`config.mk`:
```
export PLATFORM = ihp-sg13g2
export DESIGN_NAME = row_read_arbiter
export DESIGN_NICKNAME = d
export VERILOG_FILES = /design/src/rtl/row_read_arbiter.sv
export SDC_FILE = /design/constraint.sdc
export NUM_CORES = 1
export LEC_CHECK = 0
export BUFFER_PORTS_ARGS = -buffer_cell sg13g2_buf_2
export CAP_MARGIN = 15
export CORE_ASPECT_RATIO = 0.7
export CORE_MARGIN = 20
export CORE_UTILIZATION = 45
export CTS_CLUSTER_SIZE = 4
export DETAILED_ROUTE_END_ITERATION = 10
export PLACE_DENSITY_LB_ADDON = 0.25
export SYNTH_ARGS = -nofsm -noshare
export SYNTH_HDL_FRONTEND = slang
export SYNTH_SLANG_ARGS = --single-unit
```
`constraint.sdc`:
```
create_clock -name clk -period 2.6 [get_ports clk]
set_clock_uncertainty 0.15 [all_clocks]
set_input_delay 0.52 -clock clk [delete_from_list [all_inputs] [get_ports clk]]
set_output_delay 0.52 -clock clk [all_outputs]
set_load 0.02 [all_outputs]
```
`src/rtl/row_read_arbiter.sv`:
```
// row_read_arbiter: round-robin scheduler that shares one 16-row, 32-bit
// row-read unit among NREQ requesters. It keeps one read outstanding at a
// time and returns either the row data or a timeout error to the winner.
module row_read_arbiter #(
  parameter int NREQ    = 4,
  parameter int TIMEOUT = 16
) (
  input  logic              clk,
  input  logic              reset_n,
  input  logic [NREQ-1:0]   req_valid,
  input  logic [4*NREQ-1:0] req_row,
  output logic [NREQ-1:0]   req_ready,
  output logic [NREQ-1:0]   resp_valid,
  output logic [31:0]       resp_data,
  output logic              resp_err,
  output logic              rd_valid,
  output logic [3:0]        rd_row,
  input  logic              rd_out_valid,
  input  logic [31:0]       rd_out
);

  localparam int IW = (NREQ > 1) ? $clog2(NREQ) : 1;

  typedef enum logic [1:0] {
    S_IDLE,
    S_ISSUE,
    S_WAIT,
    S_RESP
  } state_t;

  state_t                 state_q, state_d;
  logic [NREQ-1:0]        pending_q, pending_d;
  logic [NREQ-1:0][3:0]   row_buf_q, row_buf_d;
  logic [IW-1:0]          grant_q, grant_d;
  logic [IW-1:0]          last_grant_q, last_grant_d;
  logic [7:0]             timer_q, timer_d;
  logic                   rd_valid_q, rd_valid_d;
  logic [3:0]             rd_row_q, rd_row_d;
  logic [NREQ-1:0]        resp_valid_q, resp_valid_d;
  logic [31:0]            resp_data_q, resp_data_d;
  logic                   resp_err_q, resp_err_d;

  logic                   found;
  logic [IW-1:0]          next_grant;
  logic [IW-1:0]          cand;

  assign req_ready  = ~pending_q;
  assign resp_valid = resp_valid_q;
  assign resp_data  = resp_data_q;
  assign resp_err   = resp_err_q;
  assign rd_valid   = rd_valid_q;
  assign rd_row     = rd_row_q;

  // Capture new requests into their one-deep slot and retire the served one.
  always_comb begin
    pending_d = pending_q;
    row_buf_d = row_buf_q;
    for (int i = 0; i < NREQ; i++) begin
      if (req_valid[i] && !pending_q[i]) begin
        pending_d[i] = 1'b1;
        row_buf_d[i] = req_row[4*i +: 4];
      end
    end
    if (state_q == S_RESP) begin
      pending_d[grant_q] = 1'b0;
    end
  end

  // Round-robin search: first pending requester after the last one served.
  always_comb begin
    found      = 1'b0;
    next_grant = last_grant_q;
    cand       = '0;
    for (int k = 1; k <= NREQ; k++) begin
      cand = IW'((int'(last_grant_q) + k) % NREQ);
      if (!found && pending_q[cand]) begin
        found      = 1'b1;
        next_grant = cand;
      end
    end
  end

  // Next-state and registered-output logic for the issue/wait/respond cycle.
  always_comb begin
    state_d      = state_q;
    grant_d      = grant_q;
    last_grant_d = last_grant_q;
    timer_d      = timer_q;
    rd_valid_d   = rd_valid_q;
    rd_row_d     = rd_row_q;
    resp_valid_d = resp_valid_q;
    resp_data_d  = resp_data_q;
    resp_err_d   = resp_err_q;
    case (state_q)
      S_IDLE: begin
        if (found) begin
          grant_d    = next_grant;
          rd_row_d   = row_buf_q[next_grant];
          rd_valid_d = 1'b1;
          state_d    = S_ISSUE;
        end
      end
      S_ISSUE: begin
        rd_valid_d = 1'b0;
        timer_d    = 8'd0;
        state_d    = S_WAIT;
      end
      S_WAIT: begin
        if (rd_out_valid) begin
          resp_data_d  = rd_out;
          resp_err_d   = 1'b0;
          resp_valid_d = {{(NREQ-1){1'b0}}, 1'b1} << grant_q;
          state_d      = S_RESP;
        end else if (timer_q == 8'(TIMEOUT - 1)) begin
          resp_data_d  = 32'd0;
          resp_err_d   = 1'b1;
          resp_valid_d = {{(NREQ-1){1'b0}}, 1'b1} << grant_q;
          state_d      = S_RESP;
        end else begin
          timer_d = timer_q + 8'd1;
        end
      end
      S_RESP: begin
        last_grant_d = grant_q;
        resp_valid_d = '0;
        resp_err_d   = 1'b0;
        state_d      = S_IDLE;
      end
      default: begin
        state_d = S_IDLE;
      end
    endcase
  end

  // State register; reset clears everything and gives requester 0 first priority.
  always_ff @(posedge clk or negedge reset_n) begin
    if (!reset_n) begin
      state_q      <= S_IDLE;
      pending_q    <= '0;
      row_buf_q    <= '0;
      grant_q      <= '0;
      last_grant_q <= IW'(NREQ - 1);
      timer_q      <= 8'd0;
      rd_valid_q   <= 1'b0;
      rd_row_q     <= 4'd0;
      resp_valid_q <= '0;
      resp_data_q  <= 32'd0;
      resp_err_q   <= 1'b0;
    end else begin
      state_q      <= state_d;
      pending_q    <= pending_d;
      row_buf_q    <= row_buf_d;
      grant_q      <= grant_d;
      last_grant_q <= last_grant_d;
      timer_q      <= timer_d;
      rd_valid_q   <= rd_valid_d;
      rd_row_q     <= rd_row_d;
      resp_valid_q <= resp_valid_d;
      resp_data_q  <= resp_data_d;
      resp_err_q   <= resp_err_d;
    end
  end

endmodule
```
Word level (Yosys, flattened, before mapping)
Index checks and enable logic that the tools add are counted.

Flip-flop bits (word level): 76. Bits of input ports: 55.

Bitwise logic cells: 3. $add $sub $neg: 5. $lt $le $gt $ge: 7. Shift operators: 1. Muxes and demuxes: 42. Reduce and logical (&&, ||, !) cells: 26. Equal/unequal tests: 8.

Operators by type and width (count): $mux 32 (2); $lt 2x3->1 const B (6); $mux 1 (16); $mux 4 (4); $mux 8 (2); $pmux 8 s2 (1); $mux 2 (7); $reduce_and 2->1 (5); $add 8x1->8 const B (1); $bmux 1 s2 (4); $bmux 4 s2 (1); $eq 8x4->1 const B (1); $logic_and 1x1->1 (8); $not 4->4 (2); $pmux 2 s4 (1); $pmux 4 s2 (1); $reduce_bool 2->1 (4); $logic_not 1->1 (7); $ne 2x2->1 const B (3); $add 2x1->2 const B (2); $add 2x2->2 const B (2); $and 4x4->4 (1); $eq 2x2->1 const B (2); $pmux 1 s2 (2); 7 further kinds (7).

Depth between registers and ports, before layout
Gate-level depths: netlist of the first run.

Depth after elaboration: 15. Depth in mapped cells: 8. Gate-level depth less buffers: 5.

Least setup slack after synthesis of the first run
OpenSTA, ideal clock, no wires.

Path kind: input-to-reg. From: input port rd_out_valid. To: register timer_q[7]. Setup time: 122 ps. Cell stages on the path: 4. Arrival: 1100 ps. Data required time: 2328 ps. Path slack: 1228 ps. Path buffers: 0. Cells stage by stage: nor3_1 o21ai_1 nor3_1 mux2_1.

Word-level cells in the longest chain between the ends: 2.

RTL lines: start, declared (RTL line 18) `input logic rd_out_valid,`; $ne 2x2->1 (no line); $reduce_and 3->1 (no line); end signal, assigned (RTL line 155) `timer_q <= timer_d;`; end, declared (RTL line 36) `logic [7:0] timer_q, timer_d;`.

No other way between the ends. A chain may end at the register's enable or synchronous reset.

Final worst setup path of the first run
From: register timer_q[0]. To: register resp_data_q[20], in the netlist resp_data[20].

Word-level cells in the longest chain between the ends: 3.

RTL lines: $eq 8x4->1 (RTL line 114) `end else if (timer_q == 8'(TIMEOUT - 1)) begin`; $reduce_bool 2->1 (no line); $reduce_and 2->1 (no line); end signal, assigned (RTL line 159) `resp_data_q <= resp_data_d;`; end, declared (RTL line 40) `logic [31:0] resp_data_q, resp_data_d;`.

No other way between the ends.

==> results.sh, run 1 <==
export IMPL_status="finished with violations"
export IMPL_violations="fanout limit"
export IMPL_h_tree_depth=4
export IMPL_cp_start_kind="flop"
export IMPL_hold_buffers=0
export IMPL_yosys_top_cells_count="dfrbpq_1 (76), inv_1 (50), a22oi_1 (35), nand2_1 (26), o21ai_1 (25)"
export IMPL_postPlaceCellArea_sq_um=7240
export IMPL_yosysTopAreaCellShare_pct=58.8
export IMPL_finalWirelength_microns=12800
export IMPL_clock_sinks=76
export IMPL_area_delta_synth_final_pct=26.6
export IMPL_min_period_over_period_pct=66.4
export IMPL_synthesis_nets=399
export IMPL_insertion_delay_ns=0.29
export IMPL_cts_resized_gates=0
export IMPL_dr_first_iter_drc_count=177
export IMPL_maxCapViolations=0
export IMPL_place_hpwl_microns=10200
export IMPL_yosysMostFrequentCell="dfrbpq_1"
export IMPL_finalSetupTns_ns=0
export IMPL_drv_slew=0
export IMPL_path_clk_slew_ns=0.03
export IMPL_drt_wirelength_per_cell_microns=26.8
export IMPL_drv_fanout=1
export IMPL_yosysWarnings=1
export IMPL_period_needed_ns=1.73
export IMPL_dr_wl_metal4_microns=185
export IMPL_worst_path_buf_inv=4
export IMPL_drive_gt1_share_pct=26.3
export IMPL_cts_setup_buffers=0
export IMPL_ys_types=34
export IMPL_core_area_sq_um=13300
export IMPL_die_h_microns=139
export IMPL_synthCells=344
export IMPL_path_class="reg -> reg"
export IMPL_vdd_drop_max_mv=8.00
export IMPL_finalWeightedCongestion=0.533
export IMPL_fin_nets=532
export IMPL_cts_tree="done"
export IMPL_port_buffers=100
export IMPL_overflow=0
export IMPL_max_freq_ghz=0.579
export IMPL_dr_pass1_iters=4
export IMPL_wl_metal2_microns=6930
export IMPL_synth_area_leaders="dfrbpq_1 (59%), a22oi_1 (6.0%), mux2_1 (5.2%)"
export IMPL_remaining_drc_errors=0
export IMPL_hold_viol_final=0
export IMPL_grt_max_degree=17
export IMPL_crit_chain="and4_1 -> a21o_1 -> nand2_1 -> buf_1 -> buf_1 -> buf_1 -> a22oi_1 -> inv_1"
export IMPL_setup_viol=0
export IMPL_yosysTopAreaCell="dfrbpq_1"
export IMPL_critPathRequiredTime_ns=2.62
export IMPL_vias_per_cell=6.00
export IMPL_seq_area_frac_synth_pct=58.8
export IMPL_synthFlopType="dfrbpq_1"
export IMPL_worst_pin_slew_ns=0.331
export IMPL_ioPinCount=101
export IMPL_initial_utilization_pct=47.5
export IMPL_max_stage_delay_ns=0.22
export IMPL_dr_total_vias=2874
export IMPL_synth_seq_cells=76
export IMPL_end_kind="flop"
export IMPL_die_area_sq_um=25300
export IMPL_cp_common_cell="buf_1"
export IMPL_worstPathArrival_ns=1.75
export IMPL_row_count=25
export IMPL_avgSynthCellArea_sq_um=18.4
export IMPL_track_usage_pct=6.87
export IMPL_ant_nets=0
export IMPL_clk_path_buf_depth=2
export IMPL_critical_path_top_delay_family="buffers and inverters"
export IMPL_hold_path_class="reg -> reg"
export IMPL_rsz0062_at_grt="false"
export IMPL_finalInstanceArea_sq_um=8010
export IMPL_power_density_nw_per_um2=637
export IMPL_nWellTaps=0
export IMPL_cts_buffers=17
export IMPL_p_leak_nw=394
export IMPL_critPathMaxFanout=8
export IMPL_slew_headroom_pct=86.8
export IMPL_dr_wl_metal3_microns=5700
export IMPL_die_width_microns=182
export IMPL_grt_pass1_wl_microns=19900
export IMPL_grt_pass1_vias=3044
export IMPL_worst_path_max_delay_cell="dfrbpq_1"
export IMPL_antennaDiodeCount=0
export IMPL_cts_root_buf="buf_8"
export IMPL_netlist_area_sq_um=6330
export IMPL_antenna_found_initial=0
-- routing by layer --
metal	vias to the layer above	track usage, %	part of all wire (%)
Metal4	0	0	1.4
Metal3	48	11.2	44
Metal1	1519	-	-
Metal2	1307	17.0	54
Metal5	-	0	0
-- stage by stage --
stage | power (mW) | cells | setup slack [ns] | utilization [%] | hold slack [ns]
4_1_cts | 5.15 | 479 | 0.872 | 60.1 | 0.137
6_report | 5.11 | 479 | 0.873 | 60.1 | 0.136
3_5_place_dp | 3.83 | 458 | 0.711 | 54.3 | 0.129
5_1_grt | 5.35 | 479 | 0.742 | 60.1 | 0.157
2_1_floorplan | 3.36 | 344 | 1.23 | - | 0.129
3_3_place_gp | 3.79 | 458 | 0.772 | 54.3 | 0.125
-- registers in the layout (all words and copies together), names as in the netlist --
| register | flops |
|---|---|
| grant_q | 2 |
| last_grant_q | 2 |
| pending_q | 4 |
| rd_row | 4 |
| rd_valid | 1 |
| resp_data | 32 |
| resp_err | 1 |
| resp_valid | 4 |
| row_buf_q | 16 |
| state_q | 2 |
| timer_q | 8 |
-- cells in the final DEF (no fill, tap or decap), drive strengths merged --
cell type,n
and4,1
buf,149
nor2b,10
nand3,19
a21o,5
nand4,12
a221oi,1
mux2,19
a21oi,6
a22oi,35
nor3,8
or3,3
nand2b,2
nor4,7
nand3b,1
nand2,26
xnor2,1
inv,54
and2,5
or2,3
nor2,11
dfrbpq,76
o21ai,25
-- cell type report --
type	instances	area [sq um]
flip-flops and latches	76	3720
clock inverters	4	21.8
repair buffers	132	1140
fillers	679	5320
multi-input cells	200	2110
inverters	50	272
clock buffers	17	749
-- path summary, 6_finish.rpt --
path	from	end	slack, ns	cells after the start
worst max-delay path	timer_q[0]$_DFFE_PN0P_	resp_data[20]$_DFFE_PN0P_	0.87	8
worst max register to register	timer_q[0]$_DFFE_PN0P_	resp_data[20]$_DFFE_PN0P_	0.87	8
max in group asynchronous	reset_n	resp_data[23]$_DFFE_PN0P_	1.39	4
worst min register to register	resp_valid[1]$_DFFE_PN0P_	resp_valid[1]$_DFFE_PN0P_	0.14	2
worst min-delay path	resp_valid[1]$_DFFE_PN0P_	resp_valid[1]$_DFFE_PN0P_	0.14	2
min in group asynchronous	reset_n	timer_q[1]$_DFFE_PN0P_	0.29	1
-- worst register-to-register path, stage by stage (launching register included) --
cell and delay (ns):
dfrbpq_1 0.22, and4_1 0.20, a21o_1 0.21, nand2_1 0.17
buf_1 0.17, buf_1 0.17, buf_1 0.17, a22oi_1 0.11
inv_1 0.04
-- logic make-up after synthesis --
logic type	after synthesis	synth area share [%]
buf+inv	68	7.89
compound gates	72	11.7
flops	76	58.8
mux	19	5.48
simple gates	108	15.9
xor+xnor	1	0.229
-- power breakdown --
part	internal, mW	switching [mW]
Clock	0.923	0.378
Combinational	0.564	0.764
Sequential	2.27	0.205
(Power assumes the default switching activity.)
==> run 2: changes to the inputs <==
--- a/config.mk
+++ b/config.mk
@@ -5,6 +5,7 @@
 export SDC_FILE = /design/constraint.sdc
 export NUM_CORES = 1
 export LEC_CHECK = 0
+export ABC_AREA = 1
 export BUFFER_PORTS_ARGS = -buffer_cell sg13g2_buf_2
 export CAP_MARGIN = 15
 export CORE_ASPECT_RATIO = 0.7
==> constraint.sdc (replaced) <==
create_clock -name clk -period 1.4 [get_ports clk]
set_clock_uncertainty 0.15 [all_clocks]
set_input_delay 0.28 -clock clk [delete_from_list [all_inputs] [get_ports clk]]
set_output_delay 0.28 -clock clk [all_outputs]
set_load 0.02 [all_outputs]
==> results.sh, run 2 <==
export IMPL_status="finished with violations"
export IMPL_violations="fanout limit, setup timing"
export IMPL_die_width_microns=182
export IMPL_finalWeightedCongestion=0.548
export IMPL_insertion_delay_ns=0.30
export IMPL_max_stage_delay_ns=0.22
export IMPL_max_freq_ghz=0.671
export IMPL_clk_path_buf_depth=2
export IMPL_timing_final_ws_setup_ns=-0.0903
export IMPL_path_class="reg -> reg"
export IMPL_antenna_found_initial=0
export IMPL_track_usage_pct=7.25
export IMPL_finalWirelength_microns=13900
export IMPL_seq_area_frac_synth_pct=58.9
export IMPL_drv_fanout=1
export IMPL_synthFlopType="dfrbpq_1"
export IMPL_synth_area_leaders="dfrbpq_1 (59%), nand2_1 (10%), inv_1 (6.8%)"
export IMPL_dr_pass1_iters=4
export IMPL_worst_path_buf_inv=3
export IMPL_r2r_end="rd_row[2]$_DFFE_PN0P_"
export IMPL_die_h_microns=139
export IMPL_place_inst=565
export IMPL_critPathMaxFanout=6
export IMPL_postPlaceCellArea_sq_um=7670
export IMPL_layout_commonest_cell="buf_2"
export IMPL_worst_pin_slew_ns=0.264
export IMPL_cp_start_kind="flop"
export IMPL_die_area_sq_um=25300
export IMPL_clock_sinks=76
export IMPL_grt_max_degree=17
export IMPL_vias_per_cell=5.22
export IMPL_rsz0062_at_grt="true"
export IMPL_yosys_top_cells_count="nand2_1 (88), inv_1 (79), dfrbpq_1 (76), o21ai_1 (47), nor2_1 (43)"
export IMPL_antennaDiodeCount=0
export IMPL_netlist_area_sq_um=6320
export IMPL_min_period_over_period_pct=106
export IMPL_yosysTopAreaCellShare_pct=58.9
export IMPL_cts_buffers=17
export IMPL_drv_slew=0
export IMPL_place_hpwl_microns=10600
export IMPL_initial_utilization_pct=47.4
export IMPL_synthesis_nets=470
export IMPL_fin_cells=614
export IMPL_yosysTopAreaCell="dfrbpq_1"
export IMPL_vdd_drop_max_mv=12.8
export IMPL_ant_nets=0
export IMPL_nWellTaps=0
export IMPL_final_cell_mix="buf_2 (108), inv_1 (83), nand2_1 (76)"
export IMPL_cp_common_cell="nand2_2"
export IMPL_yosysMostFrequentCell="nand2_1"
export IMPL_p_leak_nw=344
export IMPL_path_clk_slew_ns=0.03
export IMPL_worstHoldStart="rd_out_valid"
export IMPL_core_area_sq_um=13300
export IMPL_ys_types=23
export IMPL_grt_pass1_vias=3327
export IMPL_port_buffers=100
export IMPL_grt_pass1_wl_microns=20700
export IMPL_hold_path_class="in -> reg"
export IMPL_setup_viol=5
export IMPL_synthCells=415
export IMPL_end_kind="flop"
export IMPL_crit_chain="buf_8 -> nand2_2 -> o21ai_1 -> nor2_1 -> inv_1 -> a21oi_2 -> nand2_2 -> buf_2 -> nand3_1 -> nand2_2 -> nand2_2 -> nand2_2 -> a21oi_2"
export IMPL_finalSetupTns_ns=-0.318
export IMPL_critical_path_top_delay_family="simple AND/OR/NAND/NOR gates"
export IMPL_yosysWarnings=1
export IMPL_largest_reg_flops=32
export IMPL_overflow=0
export IMPL_slew_headroom_pct=89.5
export IMPL_worst_path_max_delay_cell="dfrbpq_2"
export IMPL_area_delta_synth_final_pct=41.7
export IMPL_hold_viol_final=0
export IMPL_dr_total_vias=3205
export IMPL_cts_root_buf="buf_8"
export IMPL_maxCapViolations=0
export IMPL_drt_wirelength_per_cell_microns=22.6
export IMPL_holdPathEnd="resp_err$_DFFE_PN0P_"
export IMPL_r2r_start="last_grant_q[0]$_DFFE_PN1P_"
export IMPL_ioPinCount=101
export IMPL_finalInstanceArea_sq_um=8960
export IMPL_worstPathArrival_ns=1.51
export IMPL_fin_nets=667
export IMPL_h_tree_depth=4
export IMPL_synth_seq_cells=76
export IMPL_avgSynthCellArea_sq_um=15.2
export IMPL_drive_gt1_share_pct=27.4
export IMPL_row_count=25
export IMPL_power_density_nw_per_um2=1180
export IMPL_period_needed_ns=1.49
export IMPL_remaining_drc_errors=0
export IMPL_reg2reg_slack_ns=-0.09
export IMPL_critPathRequiredTime_ns=1.42
export IMPL_cts_tree="done"
export IMPL_hold_path_depth=2
export IMPL_dr_first_iter_drc_count=179
export IMPL_reg2reg_depth=13
-- run 2: cell families after synthesis --
logic type / after synthesis / synth area share, %
simple gates: 162 / 19.8
xor+xnor: 2 / 0.459
buf+inv: 92 / 8.55
compound gates: 83 / 12.3
flops: 76 / 58.9
-- run 2: repair_timing --
| action | in CTS | in global routing |
|---|---|---|
| gates cloned | 0 | 0 |
| setup buffers | 1 | 5 |
| hold buffers | 9 | 14 |
| endpoints found under the hold margin | 9 | 14 |
| gates resized for setup | 3 | 23 |
| setup endpoints to repair | 4 | 49 |
| pin swaps | 5 | 15 |
-- run 2: cell type report --
cell class / instances / area (sq um)
clock buffers: 17 / 749
clock inverters: 4 / 21.8
fillers: 653 / 4370
inverters: 84 / 466
multi-input cells: 247 / 2140
flip-flops and latches: 76 / 3720
repair buffers: 186 / 1870
-- run 2: how the worst max path moves through the flow --
stage | startpoint | endpoint | slack (ns) | cells after the start
finish | last_grant_q[0]$_DFFE_PN1P_ | rd_row[2]$_DFFE_PN0P_ | -0.09 | 13
CTS | last_grant_q[0]$_DFFE_PN1P_ | rd_row[2]$_DFFE_PN0P_ | -0.06 | 12
floorplan | pending_q[0]$_DFF_PN0_ | rd_row[3]$_DFFE_PN0P_ | 0.07 | 10
global route | last_grant_q[0]$_DFFE_PN1P_ | rd_row[0]$_DFFE_PN0P_ | -0.19 | 13
detailed placement | last_grant_q[0]$_DFFE_PN1P_ | rd_row[2]$_DFFE_PN0P_ | -0.09 | 13
global placement | last_grant_q[0]$_DFFE_PN1P_ | rd_row[2]$_DFFE_PN0P_ | -0.02 | 11
-- run 2: layer usage --
layer | GRT usage (%) | part of all wire, % | vias up | wire, microns
Metal5 | 0 | 0 | - | 0
Metal4 | 0 | 1.5 | 0 | 203
Metal3 | 11.8 | 44 | 42 | 6040
Metal2 | 18.0 | 55 | 1414 | 7620
Metal1 | - | - | 1749 | -
-- run 2: stage by stage --
step	total power [mW]	utilization [%]	worst slack (ns)	hold slack (ns)
after floorplan	6.46	-	0.0674	0.112
after global placement	7.78	57.5	-0.0249	0.124
after detailed placement	7.85	57.5	-0.0855	0.123
after CTS	10.3	64.5	-0.0612	0.000151
after global routing	11.2	67.2	-0.194	0.000257
final	10.6	67.2	-0.0903	0.00488
-- run 2: where the power goes --
| group | switching [mW] | total (mW) | internal [mW] |
|---|---|---|---|
| logic | 2.17 | 3.64 | 1.47 |
| registers | 0.304 | 4.52 | 4.22 |
| clock network | 0.696 | 2.41 | 1.72 |
| total | 3.17 | 10.6 | 7.41 |
==> run 3: changes to the inputs <==
--- a/config.mk
+++ b/config.mk
@@ -5,12 +5,13 @@
 export SDC_FILE = /design/constraint.sdc
 export NUM_CORES = 1
 export LEC_CHECK = 0
-export ABC_AREA = 1
 export BUFFER_PORTS_ARGS = -buffer_cell sg13g2_buf_2
 export CAP_MARGIN = 15
+export CELL_PAD_IN_SITES_DETAIL_PLACEMENT = 1
+export CELL_PAD_IN_SITES_GLOBAL_PLACEMENT = 1
 export CORE_ASPECT_RATIO = 0.7
 export CORE_MARGIN = 20
-export CORE_UTILIZATION = 45
+export CORE_UTILIZATION = 38
 export CTS_CLUSTER_SIZE = 4
 export DETAILED_ROUTE_END_ITERATION = 10
 export PLACE_DENSITY_LB_ADDON = 0.25
==> results.sh, run 3 (synthesis results as in run 1) <==
export IMPL_status="finished with violations"
export IMPL_violations="fanout limit"
export IMPL_drv_slew=0
export IMPL_ant_nets=0
export IMPL_fin_nets=562
export IMPL_intPower_mw=7.10
export IMPL_p_leak_nw=474
export IMPL_drv_fanout=1
export IMPL_vias_per_cell=5.87
export IMPL_crit_end="rd_row[0]$_DFFE_PN0P_"
export IMPL_place_hpwl_microns=11800
export IMPL_final_cell_mix="buf_2 (110), dfrbpq_1 (76), inv_1 (54)"
export IMPL_drt_wirelength_per_cell_microns=29.4
export IMPL_setup_viol=0
export IMPL_remaining_drc_errors=0
export IMPL_critPathRequiredTime_ns=1.42
export IMPL_drive_gt1_share_pct=28.1
export IMPL_utilization_pct=53.4
export IMPL_pwr_share_seq_pct=47.4
export IMPL_fin_cells=509
export IMPL_cts_root_buf="buf_8"
export IMPL_h_tree_depth=4
export IMPL_critPathMaxFanout=6
export IMPL_cts_buffers=17
export IMPL_grt_pass1_vias=3327
export IMPL_vdd_drop_max_mv=17.7
export IMPL_clock_sinks=76
export IMPL_reg2reg_depth=5
export IMPL_port_buffers=100
export IMPL_maxCapViolations=0
export IMPL_area_delta_synth_final_pct=32.6
export IMPL_postPlaceCellArea_sq_um=7430
export IMPL_dr_total_vias=2988
export IMPL_ioPinCount=101
export IMPL_dr_first_iter_drc_count=75
export IMPL_finalWeightedCongestion=0.528
export IMPL_largest_reg_flops=32
export IMPL_cts_tree="done"
export IMPL_combPwrFrac_pct=27.4
export IMPL_pwr_share_clk_pct=25.3
export IMPL_initial_utilization_pct=40.2
export IMPL_cp_startpoint="pending_q[0]$_DFF_PN0_"
export IMPL_die_h_microns=148
export IMPL_core_area_sq_um=15700
export IMPL_period_needed_ns=1.30
export IMPL_place_inst=476
export IMPL_layout_commonest_cell="buf_2"
export IMPL_reg2reg_slack_ns=0.1
export IMPL_die_area_sq_um=28700
export IMPL_end_kind="flop"
export IMPL_cp_start_kind="flop"
export IMPL_path_class="reg -> reg"
export IMPL_worst_pin_slew_ns=0.352
export IMPL_antennaDiodeCount=0
export IMPL_hold_path_depth=3
export IMPL_grt_pass1_wl_microns=23100
export IMPL_clk_path_buf_depth=2
export IMPL_overflow=0
export IMPL_hold_viol_final=0
export IMPL_row_count=27
export IMPL_slew_headroom_pct=86.0
export IMPL_min_period_over_period_pct=93.1
export IMPL_track_usage_pct=7.14
export IMPL_max_freq_ghz=0.767
export IMPL_p_switching_mw=2.64
export IMPL_antenna_found_initial=0
export IMPL_insertion_delay_ns=0.29
export IMPL_r2r_start="pending_q[0]$_DFF_PN0_"
export IMPL_r2r_end="rd_row[0]$_DFFE_PN0P_"
export IMPL_finalSetupTns_ns=0
export IMPL_die_width_microns=194
export IMPL_finalWirelength_microns=15000
export IMPL_dr_pass1_iters=4
export IMPL_finalInstanceArea_sq_um=8390
export IMPL_hold_path_class="in -> reg"
export IMPL_netSwitchingFraction_pct=27.1
export IMPL_path_clk_slew_ns=0.03
export IMPL_worstPathArrival_ns=1.32
export IMPL_power_density_nw_per_um2=1160
export IMPL_rsz0062_at_grt="false"
export IMPL_grt_max_degree=17
export IMPL_nWellTaps=0
-- run 3: cell types whose count changed in the layout (fill, tap and decap cells not counted), moves of 10 or more --
cell	delta
nor2_1	-28
inv_1	-29
o21ai_1	-22
nand4_1	+10
a22oi_1	+30
a21oi_1	-19
mux2_1	+18
nand2_2	-15
nand2_1	-51
dlygate4sd3_1	-13
-- run 3: power groups by stage --
stage	clock, mW	combinational (mW)	sequential, mW
6_report	2.46	2.66	4.62
5_1_grt	2.59	2.94	4.70
4_1_cts	2.49	2.67	4.63
3_5_place_dp	0	2.64	4.64
3_3_place_gp	0	2.54	4.63
2_1_floorplan	0	1.43	4.81
-- run 3: what timing repair did --
item / in CTS / in global routing
endpoints found under the setup margin: 0 / 29
setup buffers: 0 / 2
hold buffers: 7 / 3
resized for setup: 0 / 5
hold endpoints to repair: 7 / 3
-- run 3: cell type report --
class / instances / area, sq um
Clock inverter: 4 / 21.8
Sequential cell: 76 / 3720
Inverter: 50 / 272
Timing Repair Buffer: 162 / 1510
Multi-Input combinational cell: 200 / 2110
Clock buffer: 17 / 749
Fill cell: 1030 / 7330
-- run 3: worst min-delay path by stage --
stage / startpoint / end / slack, ns
after floorplan: row_buf_q[10]$_DFFE_PN0P_ / row_buf_q[10]$_DFFE_PN0P_ / 0.13
after detailed placement: resp_valid[2]$_DFFE_PN0P_ / resp_valid[2]$_DFFE_PN0P_ / 0.14
after global placement: resp_err$_DFFE_PN0P_ / resp_err$_DFFE_PN0P_ / 0.13
final: rd_out[4] / resp_data[4]$_DFFE_PN0P_ / 0.01
after global routing: rd_out[31] / resp_data[31]$_DFFE_PN0P_ / 0.0006
after CTS: rd_out[4] / resp_data[4]$_DFFE_PN0P_ / 0.0006
-- run 3: layer usage --
metal	GRT usage (%)	vias up	wire, microns
Metal1	-	1583	-
Metal2	17.2	1389	8080
Metal3	11.9	16	6810
Metal4	0	0	80
Metal5	0	-	0
-- run 3: worst max-delay path: stages, from the launching register on --
cell and delay, ns:
dfrbpq_1 0.23, nor4_1 0.28, or3_1 0.21, a21oi_1 0.13, o21ai_1 0.09, nand3_1 0.10
-- run 3: stage by stage --
stage / hold slack (ns) / setup WS, ns / power (mW)
2_1_floorplan: 0.129 / 0.163 / 6.24
3_3_place_gp: 0.130 / 0.0833 / 7.17
3_5_place_dp: 0.141 / 0.0299 / 7.28
4_1_cts: 0.000620 / 0.00635 / 9.79
5_1_grt: 0.000558 / 0.0164 / 10.2
6_report: 0.0126 / 0.0960 / 9.74
